<file path="src/rtl/nrs_rd_arbiter.sv">
// Arbitrates the shared NRS register read port between the mapper (fixed priority) and the estimator (starvation-bounded).
// Grants are combinational and read data is registered one cycle after grant; requesters hold req until granted, and nothing is granted until the sequence is valid.
module nrs_rd_arbiter #(
  parameter int WIDTH_REG  = 16,
  parameter int LINES      = $clog2(WIDTH_REG),
  parameter int STARVE_MAX = 4
) (
  input  logic                 clk,
  input  logic                 rst,
  input  logic                 new_subframe,
  input  logic                 nrs_gen_done,
  input  logic                 map_req,
  input  logic [LINES-1:0]     map_addr,
  input  logic                 est_req,
  input  logic [LINES-1:0]     est_addr,
  output logic [LINES-1:0]     reg_rd_addr,
  input  logic [WIDTH_REG-1:0] reg_rd_data,
  output logic                 map_gnt,
  output logic                 est_gnt,
  output logic [WIDTH_REG-1:0] map_rdata,
  output logic                 map_valid,
  output logic [WIDTH_REG-1:0] est_rdata,
  output logic                 est_valid,
  output logic                 seq_ready,
  output logic [4:0]           est_rd_cnt
);

  typedef enum logic {
    ST_WAIT  = 1'b0,
    ST_READY = 1'b1
  } state_t;

  localparam logic [3:0] STARVE_LIM = 4'(STARVE_MAX);

  state_t           state;
  logic [3:0]       starve_cnt;
  logic [LINES-1:0] addr_q;
  logic             arb_en;
  logic             est_force;

  // A new_subframe cycle is already treated as invalid sequence, so it blocks grants.
  assign arb_en    = (state == ST_READY) && !new_subframe;
  assign est_force = est_req && (starve_cnt == STARVE_LIM);

  always_comb begin
    map_gnt = 1'b0;
    est_gnt = 1'b0;
    if (arb_en) begin
      if (est_force)    est_gnt = 1'b1;
      else if (map_req) map_gnt = 1'b1;
      else if (est_req) est_gnt = 1'b1;
    end
  end

  always_comb begin
    reg_rd_addr = addr_q;
    if (map_gnt)      reg_rd_addr = map_addr;
    else if (est_gnt) reg_rd_addr = est_addr;
  end

  always_ff @(posedge clk) begin
    if (rst) begin
      state      <= ST_WAIT;
      seq_ready  <= 1'b0;
      starve_cnt <= '0;
      addr_q     <= '0;
      map_rdata  <= '0;
      map_valid  <= 1'b0;
      est_rdata  <= '0;
      est_valid  <= 1'b0;
      est_rd_cnt <= '0;
    end else begin
      if (new_subframe) begin
        state     <= ST_WAIT;
        seq_ready <= 1'b0;
      end else if (nrs_gen_done) begin
        state     <= ST_READY;
        seq_ready <= 1'b1;
      end

      // Counts consecutive denials only; any break in the waiting streak restarts it.
      if ((state != ST_READY) || new_subframe || !est_req || est_gnt)
        starve_cnt <= '0;
      else if (starve_cnt != STARVE_LIM)
        starve_cnt <= starve_cnt + 4'd1;

      if (map_gnt || est_gnt)
        addr_q <= reg_rd_addr;

      map_valid <= map_gnt;
      if (map_gnt)
        map_rdata <= reg_rd_data;

      est_valid <= est_gnt;
      if (est_gnt)
        est_rdata <= reg_rd_data;

      if (new_subframe)
        est_rd_cnt <= '0;
      else if (est_gnt && (est_rd_cnt != 5'd31))
        est_rd_cnt <= est_rd_cnt + 5'd1;
    end
  end

endmodule

</file>
<file path="config.mk">
export PLATFORM = ihp-sg13g2
export DESIGN_NAME = nrs_rd_arbiter
export DESIGN_NICKNAME = d
export VERILOG_FILES = /design/src/rtl/nrs_rd_arbiter.sv
export SDC_FILE = /design/constraint.sdc
export NUM_CORES = 1
export LEC_CHECK = 0
export ABC_AREA = 1
export BUFFER_PORTS_ARGS = -buffer_cell sg13g2_buf_2
export CAP_MARGIN = 20
export CORE_UTILIZATION = 40
export DETAILED_ROUTE_END_ITERATION = 12
export GPL_TIMING_DRIVEN = 0
export MAX_ROUTING_LAYER = Metal4
export PLACE_DENSITY = 0.72
export RECOVER_POWER = 100
export SLEW_MARGIN = 5
export SYNTH_ARGS = -nofsm -noshare
export SYNTH_HDL_FRONTEND = slang
export SYNTH_SLANG_ARGS = --single-unit
</file>
<file path="constraint.sdc">
create_clock -name clk -period 1.2 [get_ports clk]
set_input_delay 0.12 -clock clk [delete_from_list [all_inputs] [get_ports clk]]
set_output_delay 0.12 -clock clk [all_outputs]
set_load 0.1 [all_outputs]
</file>
# Yosys cells after proc, flatten, opt, wreduce, memory -nomap -nowiden
# Index checks and enable logic that the tools add are counted.
[totals]
register_bits = 48
inputBits = 30
output_inout_bits = 46
word_cells = 34
[op_classes]
addsub = 2
n_eq_ne = 3
n_mux = 9
bitwise = 1
reduce_logical = 11
[ops]
columns = ["operator", "count"]
rows = [
  ["$mux 4", 2],
  ["$mux 1", 7],
  ["$add 5x1->5 const B", 1],
  ["$ne 5x5->1 const B", 1],
  ["$add 4x1->4 const B", 1],
  ["$eq 4x3->1 const B", 1],
  ["$logic_or 1x1->1", 4],
  ["$ne 4x3->1 const B", 1],
  ["$reduce_or 2->1", 2],
  ["$logic_and 1x1->1", 3],
  ["$logic_not 1->1", 2],
  ["$not 1->1", 1],
]

# Longest topological paths before layout
# Gate-level depths: netlist (run 1).
[depth]
word_depth = 6
depth_mapped = 9

# Worst setup path after synthesis (run 1)
# OpenSTA, ideal clock, no wires.
[synth_timing]
kind = "register -> output"
start = "register state"
end = "output port reg_rd_addr[3]"
arrival_time_ns = 1.584
required_time_ns = 1.080
path_slack_ns = -0.504
stages_incl_launch_ff = 8
n_path_buf = 1
path_cell_list = "dfrbpq_1 > inv_4 > nor3_1 > nand2_1 > buf_4 > nand2_1 > nor2b_2 > nor2_1"
[synth_between]
elab_chain_len = 4
[synth_lines]
columns = ["element", "line", "rtl"]
rows = [
  ["start, declared", "35", "state_t state;"],
  ["start signal, assigned", "63", "state <= ST_WAIT;"],
  ["start signal, assigned", "74", "state <= ST_WAIT;"],
  ["start signal, assigned", "77", "state <= ST_READY;"],
  ["$logic_and 1x1->1 *", "42", "assign arb_en = (state == ST_READY) && !new_subframe;"],
  ["$mux 1", "48", "if (arb_en) begin"],
  ["$mux 4", "58", "else if (est_gnt) reg_rd_addr = est_addr;"],
  ["$mux 4 *", "57", "if (map_gnt) reg_rd_addr = map_addr;"],
  ["end, declared", "16", "output logic [LINES-1:0] reg_rd_addr,"],
]
# Mark *: on every way between the ends. The rest lies on a longest branch, timed or not.

# Final worst setup path (run 1)
[layout_timing]
start = "register starve_cnt[2]"
end = "output port reg_rd_addr[3]"
[layout_between]
elab_chain_len = 6
[layout_lines]
columns = ["element", "line", "rtl"]
rows = [
  ["start, declared", "36", "logic [3:0] starve_cnt;"],
  ["start signal, assigned", "85", "starve_cnt <= starve_cnt + 4'd1;"],
  ["$eq 4x3->1 *", "43", "assign est_force = est_req && (starve_cnt == STARVE_LIM);"],
  ["$logic_and 1x1->1 *", "43", ""],
  ["$mux 1", "49", "if (est_force) est_gnt = 1'b1;"],
  ["$mux 1", "48", ""],
  ["$mux 4", "58", ""],
  ["$mux 4 *", "57", ""],
]
# Marked as above.

==> results.md, run 1 <==
* Combinational fraction of design power at 9.4%
* Grt total ovfl at 0
* RSZ-0062 raised after global routing: yes
* Total Wirelength at roughly 9000 microns
* Post-DP HPWL at around 6800 microns
* Final instance area at 5766 sq um
* Worst path slowest cell: dfrbpq_2
* Num rows at 26
* Final hold slack at 0.06743 ns
* DR iter-0 viols at 110
* Metal2 Wirelength at slightly below 5000 microns
* # fillers at between 500 and 600
* Port Buffers at 74
* Core area at 9812 sq um
* CTS tree: built
* Root buf cell: buf_4
* Post-route clock period utilization at 104.9%
* Crit path time final at approximately 1.3 ns
* Final layout net count at roughly 440
* Final hold vios at 0
* Status: complete, but fails checks
* Crit start category: register
* Fmax at slightly below 0.8 GHz
* Commonest non-fill, non-tap cell in the layout: buf_1
* Die width at around 140 microns
* Crit end category: output port
* Failing checks: negative setup slack
* Uppermost layer routed: Metal4
* Initial core utilization at between 40% and 50%
* Fin worst setup slack at -0.05909 ns
* Share of cells above drive strength 1 at a little over a quarter
* Metal4 WL at about 320 microns
* Data arrival time of the worst path at roughly 1.1 ns
* Post-synth cell types at 24
* Worst slack, placed at -0.2970 ns
* H-Tree Depth at 3
* Worst EP required at ~1.1 ns
* Synthesized area at about 4000 sq um
* RePlAce Congestion at roughly 0.66
* WL/cell at ~22 microns
* Slew @ Worst Pin at around 0.44 ns
* Total die area at 18300 sq um
* Die span in y at 135.3 microns
* Max-slew headroom at 82.46%
* VDD IR max at between 4000 and 5000 uV
* Slew Viols, Final at 0
* Ant. Diodes at 0
* Power share of the sequential group at between 60 and 70%
* DP Area at 5137 sq um
* LEAKAGE at around 0.28 uW
* Vias per cell at 4.804
* Max Buffers Root-to-Sink at 2
* Final Skew at approximately 0.0089 ns
* Cells after synthesis at 240
* Power Density at around 550 nW/um^2
* Max-fanout violation count at 0
* Internal power at between 2000 and 3000 uW
* Psw at ~580 uW
* Clock transition at path regs at ~0.050 ns
* Sequential share of the synthesized area at 58.48%
* P&R area growth vs syn at 43.41%
* Largest net degree at the start of global routing at 9
* Gr usage total at under 10%
* Max Cap Violations at 0
* # Taps at 0
* Wire length on Metal3 at around 3800 microns
* Antenna violations before repair at 0
* Remaining DRCs at 0
* Finish-stage setup viols at 5
* Via count at ~2000
* Number of global-route vias before repair at 2147
* IO Count at 76
* Most frequent cells in the layout: 79 x buf_1, 48 x tiehi, 40 x inv_1, 40 x buf_2, 40 x dfrbpq_1
* Syn avg cell area at ~17 sq um
* Largest fanout on the critical path at 7
* TritonRoute pass-1 iters at 4
* Register area at about 2400 sq um
* Synth warn at 1
* Antenna-violating nets left at 0
* Worst hold path type: primary input to register
* Post-layout util at roughly 60%
* Largest stage delay on the critical path at 0.20 ns
* CTS sink count at 48
* Switching part of the total power at 18.20%
* FF+latch count, synth at between 40 and 50
* Worst Setup Path Type: register to output port
* Clk Latency, worst-skew pair at around 0.23 ns
* First-pass GRT wire length at around 14000 microns
* Critical Path, Cell by Cell: inv_2 -> nor2_2 -> nand3_1 -> nand2_2 -> buf_8 -> buf_16 -> nand2_2 -> nor2b_2 -> nor2_2 -> buf_8
* Area of the multi-input gates at between 1000 and 1500 sq um
* Power share of the clock group at a little over a fifth
* Number of CTS-inserted buffers at 9
==> timing repair <==
item                       CTS  global route
resized for setup           33            20
setup buffers               24            11
hold buffers                 0             0
pin swaps                    8             9
setup endpoints to repair   32            38
==> registers in the layout (all words and copies together) (netlist names) <==
register    cells
addr_q          4
est_rd_cnt      5
est_rdata      16
est_valid       1
map_rdata      16
map_valid       1
starve_cnt      4
state           1
==> worst paths after layout <==
path	from	endpoint	slack, ns	cells after the start
worst max-delay path	starve_cnt[2]	reg_rd_addr[3]	-0.06	10
worst min-delay path	nrs_gen_done	state	0.07	3
worst min register to register	map_rdata[5]	map_rdata[5]	0.29	2
worst max register to register	starve_cnt[2]	starve_cnt[3]	0.04	13
==> through the flow <==
stage / cells / power (uW) / setup TNS, ns
final: 418 / 3197 / -0.1948
after global routing: 418 / 3303 / -0.7623
after CTS: 411 / 3212 / -0.5337
after detailed placement: 372 / 2499 / -5.448
after global placement: 361 / 2491 / -0.09611
after floorplan: 287 / 2415 / -0.1466
==> routing by layer <==
layer | up-vias | track usage [%]
Metal5 | - | -
Metal4 | 0 | 0.1810
Metal3 | 45 | 10.29
Metal2 | 853 | 17.97
Metal1 | 1110 | -
==> cells in the mapped netlist <==
cell | count | area [sq um]
xnor2_1 | 2 | 29.03
buf_2 | 2 | 18.14
a21oi_1 | 27 | 244.9
nand2_2 | 3 | 32.66
nand4_1 | 1 | 10.89
inv_4 | 1 | 10.89
nor2b_2 | 4 | 50.80
buf_8 | 2 | 47.17
inv_1 | 41 | 223.2
buf_4 | 3 | 43.55
nor2_2 | 4 | 43.55
dfrbpq_1 | 48 | 2351
inv_2 | 2 | 14.52
nor2b_1 | 1 | 9.072
nor3_2 | 2 | 32.66
nor2_1 | 19 | 137.9
nand2b_1 | 2 | 18.14
o21ai_1 | 33 | 299.4
nor3_1 | 9 | 81.65
buf_1 | 5 | 36.29
nand2_1 | 14 | 101.6
a21oi_2 | 9 | 130.6
nand3_1 | 5 | 45.36
tiehi | 1 | 7.258
==> power by group through the flow <==
| stage | clock (uW) | combinational [uW] | sequential, uW |
|---|---|---|---|
| finish | 697 | 299 | 2200 |
| global route | 784 | 321 | 2200 |
| CTS | 721 | 292 | 2200 |
| detailed placement | 0 | 268 | 2230 |
| global placement | 0 | 261 | 2230 |
| floorplan | 0 | 107 | 2310 |
==> critical path: cells and delay by family (launching register included) <==
family	cells	cell delay (ns)
buf+inv	4	0.31
simple gates	6	0.43
flops	1	0.20
==> final cells by class <==
| type | count | share of cell area [%] |
|---|---|---|
| clock buffer | 15 | 3.021 |
| inverter | 44 | 4.405 |
| buffer | 12 | 2.926 |
| timing repair buffer | 116 | 19.51 |
| sequential | 48 | 41.03 |
| multi-input combinational | 135 | 23.06 |
| tie | 48 | 6.042 |
==> cell families (layout without fill, tap and decap cells) <==
group | Yosys count | after routing | share of synthesized area (%)
and+or+nand+nor | 64 | 64 | 14.03
xor gates and xnor gates | 2 | 2 | 0.7220
buffers and inverters | 56 | 187 | 9.792
AOI/OAI and AO/OA | 69 | 69 | 16.79
DFF | 48 | 48 | 58.48
other | 1 | 48 | 0.1805
(Power assumes the default switching activity.)
==> run 2, diff against run 1 <==
--- a/config.mk
+++ b/config.mk
@@ -8,13 +8,12 @@
 export ABC_AREA = 1
 export BUFFER_PORTS_ARGS = -buffer_cell sg13g2_buf_2
 export CAP_MARGIN = 20
-export CORE_UTILIZATION = 40
+export CORE_UTILIZATION = 50
 export DETAILED_ROUTE_END_ITERATION = 12
 export GPL_TIMING_DRIVEN = 0
 export MAX_ROUTING_LAYER = Metal4
-export PLACE_DENSITY = 0.72
+export PLACE_DENSITY = 0.86
 export RECOVER_POWER = 100
-export SLEW_MARGIN = 5
 export SYNTH_ARGS = -nofsm -noshare
 export SYNTH_HDL_FRONTEND = slang
 export SYNTH_SLANG_ARGS = --single-unit
==> run 2 against run 1 <==
Compared with the run above: the run still ends with negative setup slack unresolved; sequential power barely moved; die area fell by 15%; setup slack got worse by 0.036 ns; critical path depth fell by 1; largest power group unchanged; highest routed layer unchanged.
==> results.md, run 2 (synthesis gave the netlist of run 1 again) <==
* Status: complete, but fails checks
* Failing checks: negative setup slack
* P&R area growth vs syn at 44.90%
* Number of hold buffers added after cts at 0
* Data arrival time of the worst path at approximately 1.2 ns
* CTS tree: built
* Grt total ovfl at 0
* RSZ-0062 raised after global routing: yes
* Total Wirelength at around 9000 microns
* Clk Latency, worst-skew pair at roughly 0.23 ns
* Antenna violations before repair at 0
* Slew @ Worst Pin at about 0.44 ns
* WL/cell at 21.90 microns
* # fillers at ~380
* Vias per cell at around 5
* # Taps at 0
* H-Tree Depth at 3
* Root buf cell: buf_4
* Num rows at 23
* Total die area at approximately 16000 sq um
* Gr usage total at between 10% and 20%
* Post-DP HPWL at 6558 microns
* Number of CTS-inserted buffers at 9
* Share of cells above drive strength 1 at 27.45%
* Final hold slack at about 0.080 ns
* Hold Crit Depth at 3
* Number of global-route vias before repair at roughly 2100
* Setup_tns at -0.4291 ns
* Largest fanout on the critical path at 5
* Final instance area at roughly 6000 sq um
* Most frequent cells in the layout: 80 x buf_1, 48 x tiehi, 40 x inv_1, 40 x dfrbpq_1, 37 x buf_2
* Port Buffers at 74
* Initial core utilization at between 50 and 60%
* Final layout net count at ~440
* VDD IR max at between 4000 and 5000 uV
* Max Cap Violations at 0
* Slew Viols, Final at 0
* Fin worst setup slack at -0.09471 ns
* R2R Setup Slk at 0.04 ns
* Largest net degree at the start of global routing at 9
* Clock transition at path regs at 0.05 ns
* CTS sink count at 48
* DR iter-0 viols at 99
* Max Buffers Root-to-Sink at 2
* TritonRoute pass-1 iters at 4
* Crit start category: register
* Power Density at about 550 nW/um^2
* Worst hold path type: primary input to register
* DP Area at 5137 sq um
* Crit path time final at 1.295 ns
* Worst Setup Path Type: register to output port
* Reg2reg end: map_rdata[10]
* Crit end category: output port
* RePlAce Congestion at between 0.6 and 0.7
* IO Count at 76
* Die span in y at between 100 and 150 microns
* LEAKAGE at ~0.16 uW
* Final Skew at about 0.0084 ns
* Max-fanout violation count at 0
* Antenna-violating nets left at 0
* Fmax at approximately 0.77 GHz
* Die width at between 100 and 150 microns
* Core area at 7762 sq um
* Largest regs: est_rdata (16), map_rdata (16), est_rd_cnt (5)
* Crit Reg-Reg Startpoint: starve_cnt[2]
* Via count at 2072
* Ant. Diodes at 0
* Commonest non-fill, non-tap cell in the layout: buf_1
* First-pass GRT wire length at around 14000 microns
* Hold EP: state
* Worst Reg-to-Reg Cells at 9
* Max-slew headroom at roughly 80%
* Post-layout util at around 75%
* Worst slack, placed at -0.3044 ns
* Worst EP required at 1.08 ns
* Finish-stage setup viols at 5
* Final hold vios at 0
* Worst hold path startpoint: nrs_gen_done
* Remaining DRCs at 0
* Post-route clock period utilization at 107.9%
[run 2: cell count changes in the layout (fill, tap and decap cells not counted), moves of 2 or more]
cell	delta
nor2_1	-2
buf_4	+3
nor2_2	+2
buf_2	-3
[run 2: how the worst max path moves through the flow]
stage          slack, ns     startpoint        endpoint  cells past startpoint
2_1_floorplan      -0.06          state  reg_rd_addr[3]                      7
4_1_cts             -0.1  starve_cnt[2]  reg_rd_addr[2]                     11
5_1_grt            -0.19  starve_cnt[1]  reg_rd_addr[2]                      9
3_5_place_dp       -0.30  starve_cnt[2]         map_gnt                     10
6_report           -0.09  starve_cnt[2]  reg_rd_addr[1]                      9
3_3_place_gp       -0.02          state  reg_rd_addr[0]                      8
[run 2: power breakdown]
group,switching [uW],internal (uW)
Combinational,212,91.0
Sequential,8.18,2190
Clock,356,341
Total,576,2630
[run 2: critical path: stages (launching register included)]
cell	delay, ns
dfrbpq_2	0.20
inv_2	0.04
nor2_2	0.07
nand3_1	0.12
nand2_2	0.08
buf_2	0.12
nand2_1	0.09
nor2b_2	0.07
nor2_2	0.05
buf_8	0.11
[run 2: metrics by stage]
step | instances | power (uW)
final | 419 | 3202
after global routing | 419 | 3309
after CTS | 423 | 3211
after detailed placement | 372 | 2498
after global placement | 361 | 2489
after floorplan | 287 | 2415
[run 2: metal layers]
metal	global-route usage (%)	up-vias	wire length, microns
Metal5	-	-	0
Metal1	-	1109	-
Metal2	22.61	895	5017
Metal4	0.4294	0	391
Metal3	11.75	68	3767
[run 2: final cells by class]
class                           count  area (sq um)  share of cell area, %
Inverter                           44         257.6                  4.422
Sequential cell                    48          2366                  40.61
Buffer                             12         168.7                  2.896
Multi-Input combinational cell    135          1341                  23.01
Tie cell                           48         348.4                  5.979
Clock buffer                       16         181.4                  3.114
Timing Repair Buffer              116          1163                  19.96
[run 2: repair_timing]
action	in CTS	in global routing
cloned	0	0
gates resized for setup	40	23
pin swaps	9	6
endpoints found under the setup margin	30	37
setup buffers	36	6
==> run 3, diff against run 2 <==
--- a/config.mk
+++ b/config.mk
@@ -5,14 +5,14 @@
 export SDC_FILE = /design/constraint.sdc
 export NUM_CORES = 1
 export LEC_CHECK = 0
-export ABC_AREA = 1
 export BUFFER_PORTS_ARGS = -buffer_cell sg13g2_buf_2
 export CAP_MARGIN = 20
 export CORE_UTILIZATION = 50
+export CTS_BUF_LIST = sg13g2_buf_2
 export DETAILED_ROUTE_END_ITERATION = 12
 export GPL_TIMING_DRIVEN = 0
 export MAX_ROUTING_LAYER = Metal4
-export PLACE_DENSITY = 0.86
+export PLACE_DENSITY = 0.85
 export RECOVER_POWER = 100
 export SYNTH_ARGS = -nofsm -noshare
 export SYNTH_HDL_FRONTEND = slang
==> run 3 against run 2 <==
Compared with the run above: the flow still finishes with violations (negative setup slack); die area grew 7.0%; largest cell class unchanged; first-iteration DRC count grew 18%; wire length is 9.7% higher; final cell count down 1.9%; synthesized area grew 9.7%; worst hold slack improved by 0.045 ns; largest power group unchanged; sequential cell count is the same; sequential power about the same.
==> results.md, run 3 <==
* Worst setup startpoint: starve_cnt[0]
* VDD IR max at around 6300 uV
* Reg2reg end: est_rdata[5]
* Root buf cell: buf_2
* CTS tree: built
* Setup_tns at -2.251 ns
* Number of CTS-inserted buffers at 9
* Initial core utilization at between 50% and 60%
* Antenna-violating nets left at 0
* Commonest non-fill, non-tap cell in the layout: buf_1
* WL/cell at 24.48 microns
* Final hold slack at 0.1253 ns
* Cells after synthesis at approximately 230
* CTS sink count at 48
* Post-route clock period utilization at 114.5%
* Hold Crit Depth at 3
* Most frequent cells in the layout: 74 x buf_1, 50 x nor2b_1, 50 x buf_2, 48 x tiehi, 45 x dfrbpq_1
* Crit Reg-Reg Startpoint: starve_cnt[0]
* Gr usage total at 10.85%
* Vias per cell at 5.124
* Finish-stage setup viols at 23
* # fillers at about 400
* Total die area at approximately 17000 sq um
* Largest net degree at the start of global routing at 9
* Largest regs: est_rdata (16), map_rdata (16), est_rd_cnt (5)
* Synthesized area at between 4000 and 5000 sq um
* Finished Layout Cells at roughly 400
* Max Buffers Root-to-Sink at 2
* Hold EP: map_rdata[8]
* Remaining DRCs at 0
* Worst Reg-to-Reg Cells at 10
* Metal4 WL at around 200 microns
* Cell taking the most area after synthesis: dfrbpq_1
* Antenna violations before repair at 0
* Ant. Diodes at 0
* LEAKAGE at 0.1749 uW
* Clock transition at path regs at about 0.080 ns
* Number of global-route vias before repair at roughly 2200
* Slew @ Worst Pin at around 0.44 ns
* Primary FF master, synth: dfrbpq_1
* Crit path time final at 1.374 ns
* Metal2 Wirelength at around 5900 microns
* Post-synth cell types at 32
* Post-DP HPWL at ~7100 microns
* R2R Setup Slk at -0.17 ns
* Top cell type's share of synthesized area at around 53%
* Sequential share of the synthesized area at between 50% and 60%
* Most frequent cells after synthesis: 52 x nor2b_1, 48 x dfrbpq_1, 27 x mux2_1
* Clk Latency, worst-skew pair at 0.26 ns
* Fin worst setup slack at -0.1743 ns
* Max Cap Violations at 0
* Share of cells above drive strength 1 at 24.09%
* Slew Viols, Final at 0
* Worst slack, placed at -0.6281 ns
* Final hold vios at 0
* Failing checks: negative setup slack
* Data arrival time of the worst path at around 1.5 ns
* IO Count at 76
* Wire length on Metal3 at between 4000 and 5000 microns
* Post-layout util at 75.17%
* Die width at around 130 microns
* P&R area growth vs syn at 44.65%
* Grt total ovfl at 0
* RSZ-0062 raised after global routing: yes
* Status: complete, but fails checks
* Max-slew headroom at ~82%
* Final Skew at between 0.005 and 0.006 ns
* Most numerous cell in the Yosys netlist: nor2b_1
* Largest fanout on the critical path at 5
* DR iter-0 viols at between 100 and 150
* Syn avg cell area at around 19 sq um
* DP Cell Count at roughly 360
* Num rows at 24
* Power Density at roughly 490 nW/um^2
* TritonRoute pass-1 iters at 4
* Final layout net count at around 440
* Worst hold path type: primary input to register
* Crit end category: register
* Worst EP required at 1.34 ns
* Via count at between 2000 and 2500
* Synth warn at 1
* First-pass GRT wire length at ~14000 microns
* Fmax at around 0.73 GHz
* Port Buffers at 75
* # Taps at 0
* Die span in y at around 130 microns
* H-Tree Depth at 3
* Worst hold path startpoint: reg_rd_data[8]
* Worst Setup Path Type: register to register
* Total Wirelength at roughly 10000 microns
* Max-fanout violation count at 0
* Core area at between 8000 and 9000 sq um
* FF+latch count, synth at between 40 and 50
* Leading post-synthesis cells by cell area: dfrbpq_1 53%, mux2_1 11%, nor2b_1 11%
* RePlAce Congestion at roughly 0.61
* Crit start category: register
## run 3: worst max-delay path by stage
stage | end | slack, ns | cells after the start
6_report | est_rdata[5] | -0.17 | 10
4_1_cts | map_gnt | -0.22 | 9
5_1_grt | est_gnt | -0.29 | 8
3_5_place_dp | est_rd_cnt[0] | -0.63 | 10
3_3_place_gp | map_gnt | -0.03 | 8
2_1_floorplan | addr_q[0] | -0.79 | 5
## run 3: cell type report
class	instances	area, sq um	share of cell area (%)
inverters	8	68.95	1.080
repair buffers	122	1426	22.34
flip-flops and latches	48	2357	36.92
plain buffers	10	165.1	2.587
clock buffers	16	145.2	2.274
tie cells	48	348.4	5.458
multi-input cells	159	1872	29.33
## run 3: per-stage QoR
step,area (sq um),total power (uW)
4_1_cts,6102,3090
5_1_grt,6383,3195
2_1_floorplan,4806,2398
6_report,6383,3098
3_5_place_dp,5574,2478
3_3_place_gp,5487,2466
## run 3: layer usage
metal   vias to the layer above  part of all wire, %  GRT usage [%]
Metal4                        0                  2.0         0.2298
Metal5                        -                    0              -
Metal3                       37                   40          11.51
Metal2                      949                   58          20.60
Metal1                     1120                    -              -
## run 3: cells by family after synthesis
kind of cell / synth area share (%)
flip-flops: 53.29
other: 0.1645
XOR/XNOR: 0.9868
AO/OA/AOI/OAI: 3.125
buffers and inverters: 5.099
AND/OR/NAND/NOR: 22.62
multiplexers: 14.72
## run 3: worst max-delay path: stages (launching register included)
cell and delay (ns):
dfrbpq_2 0.20, or2_1 0.12, buf_2 0.09, o21ai_1 0.13, buf_4 0.13, nand2_2 0.09
buf_16 0.10, buf_1 0.10, buf_16 0.09, buf_16 0.07, mux2_2 0.13
## run 3: report_power, final
part,internal [uW],switching (uW)
Clock,259,360
Combinational,129,184
Sequential,2160,5.18
Total,2550,549
## run 3: timing repair
item / CTS / global route
pin swaps: 5 / 9
hold endpoints to repair: 0 / 1
hold buffers: 0 / 1
setup buffers: 19 / 18
cloned: 0 / 0
setup endpoints to repair: 40 / 33
gates resized for setup: 40 / 29
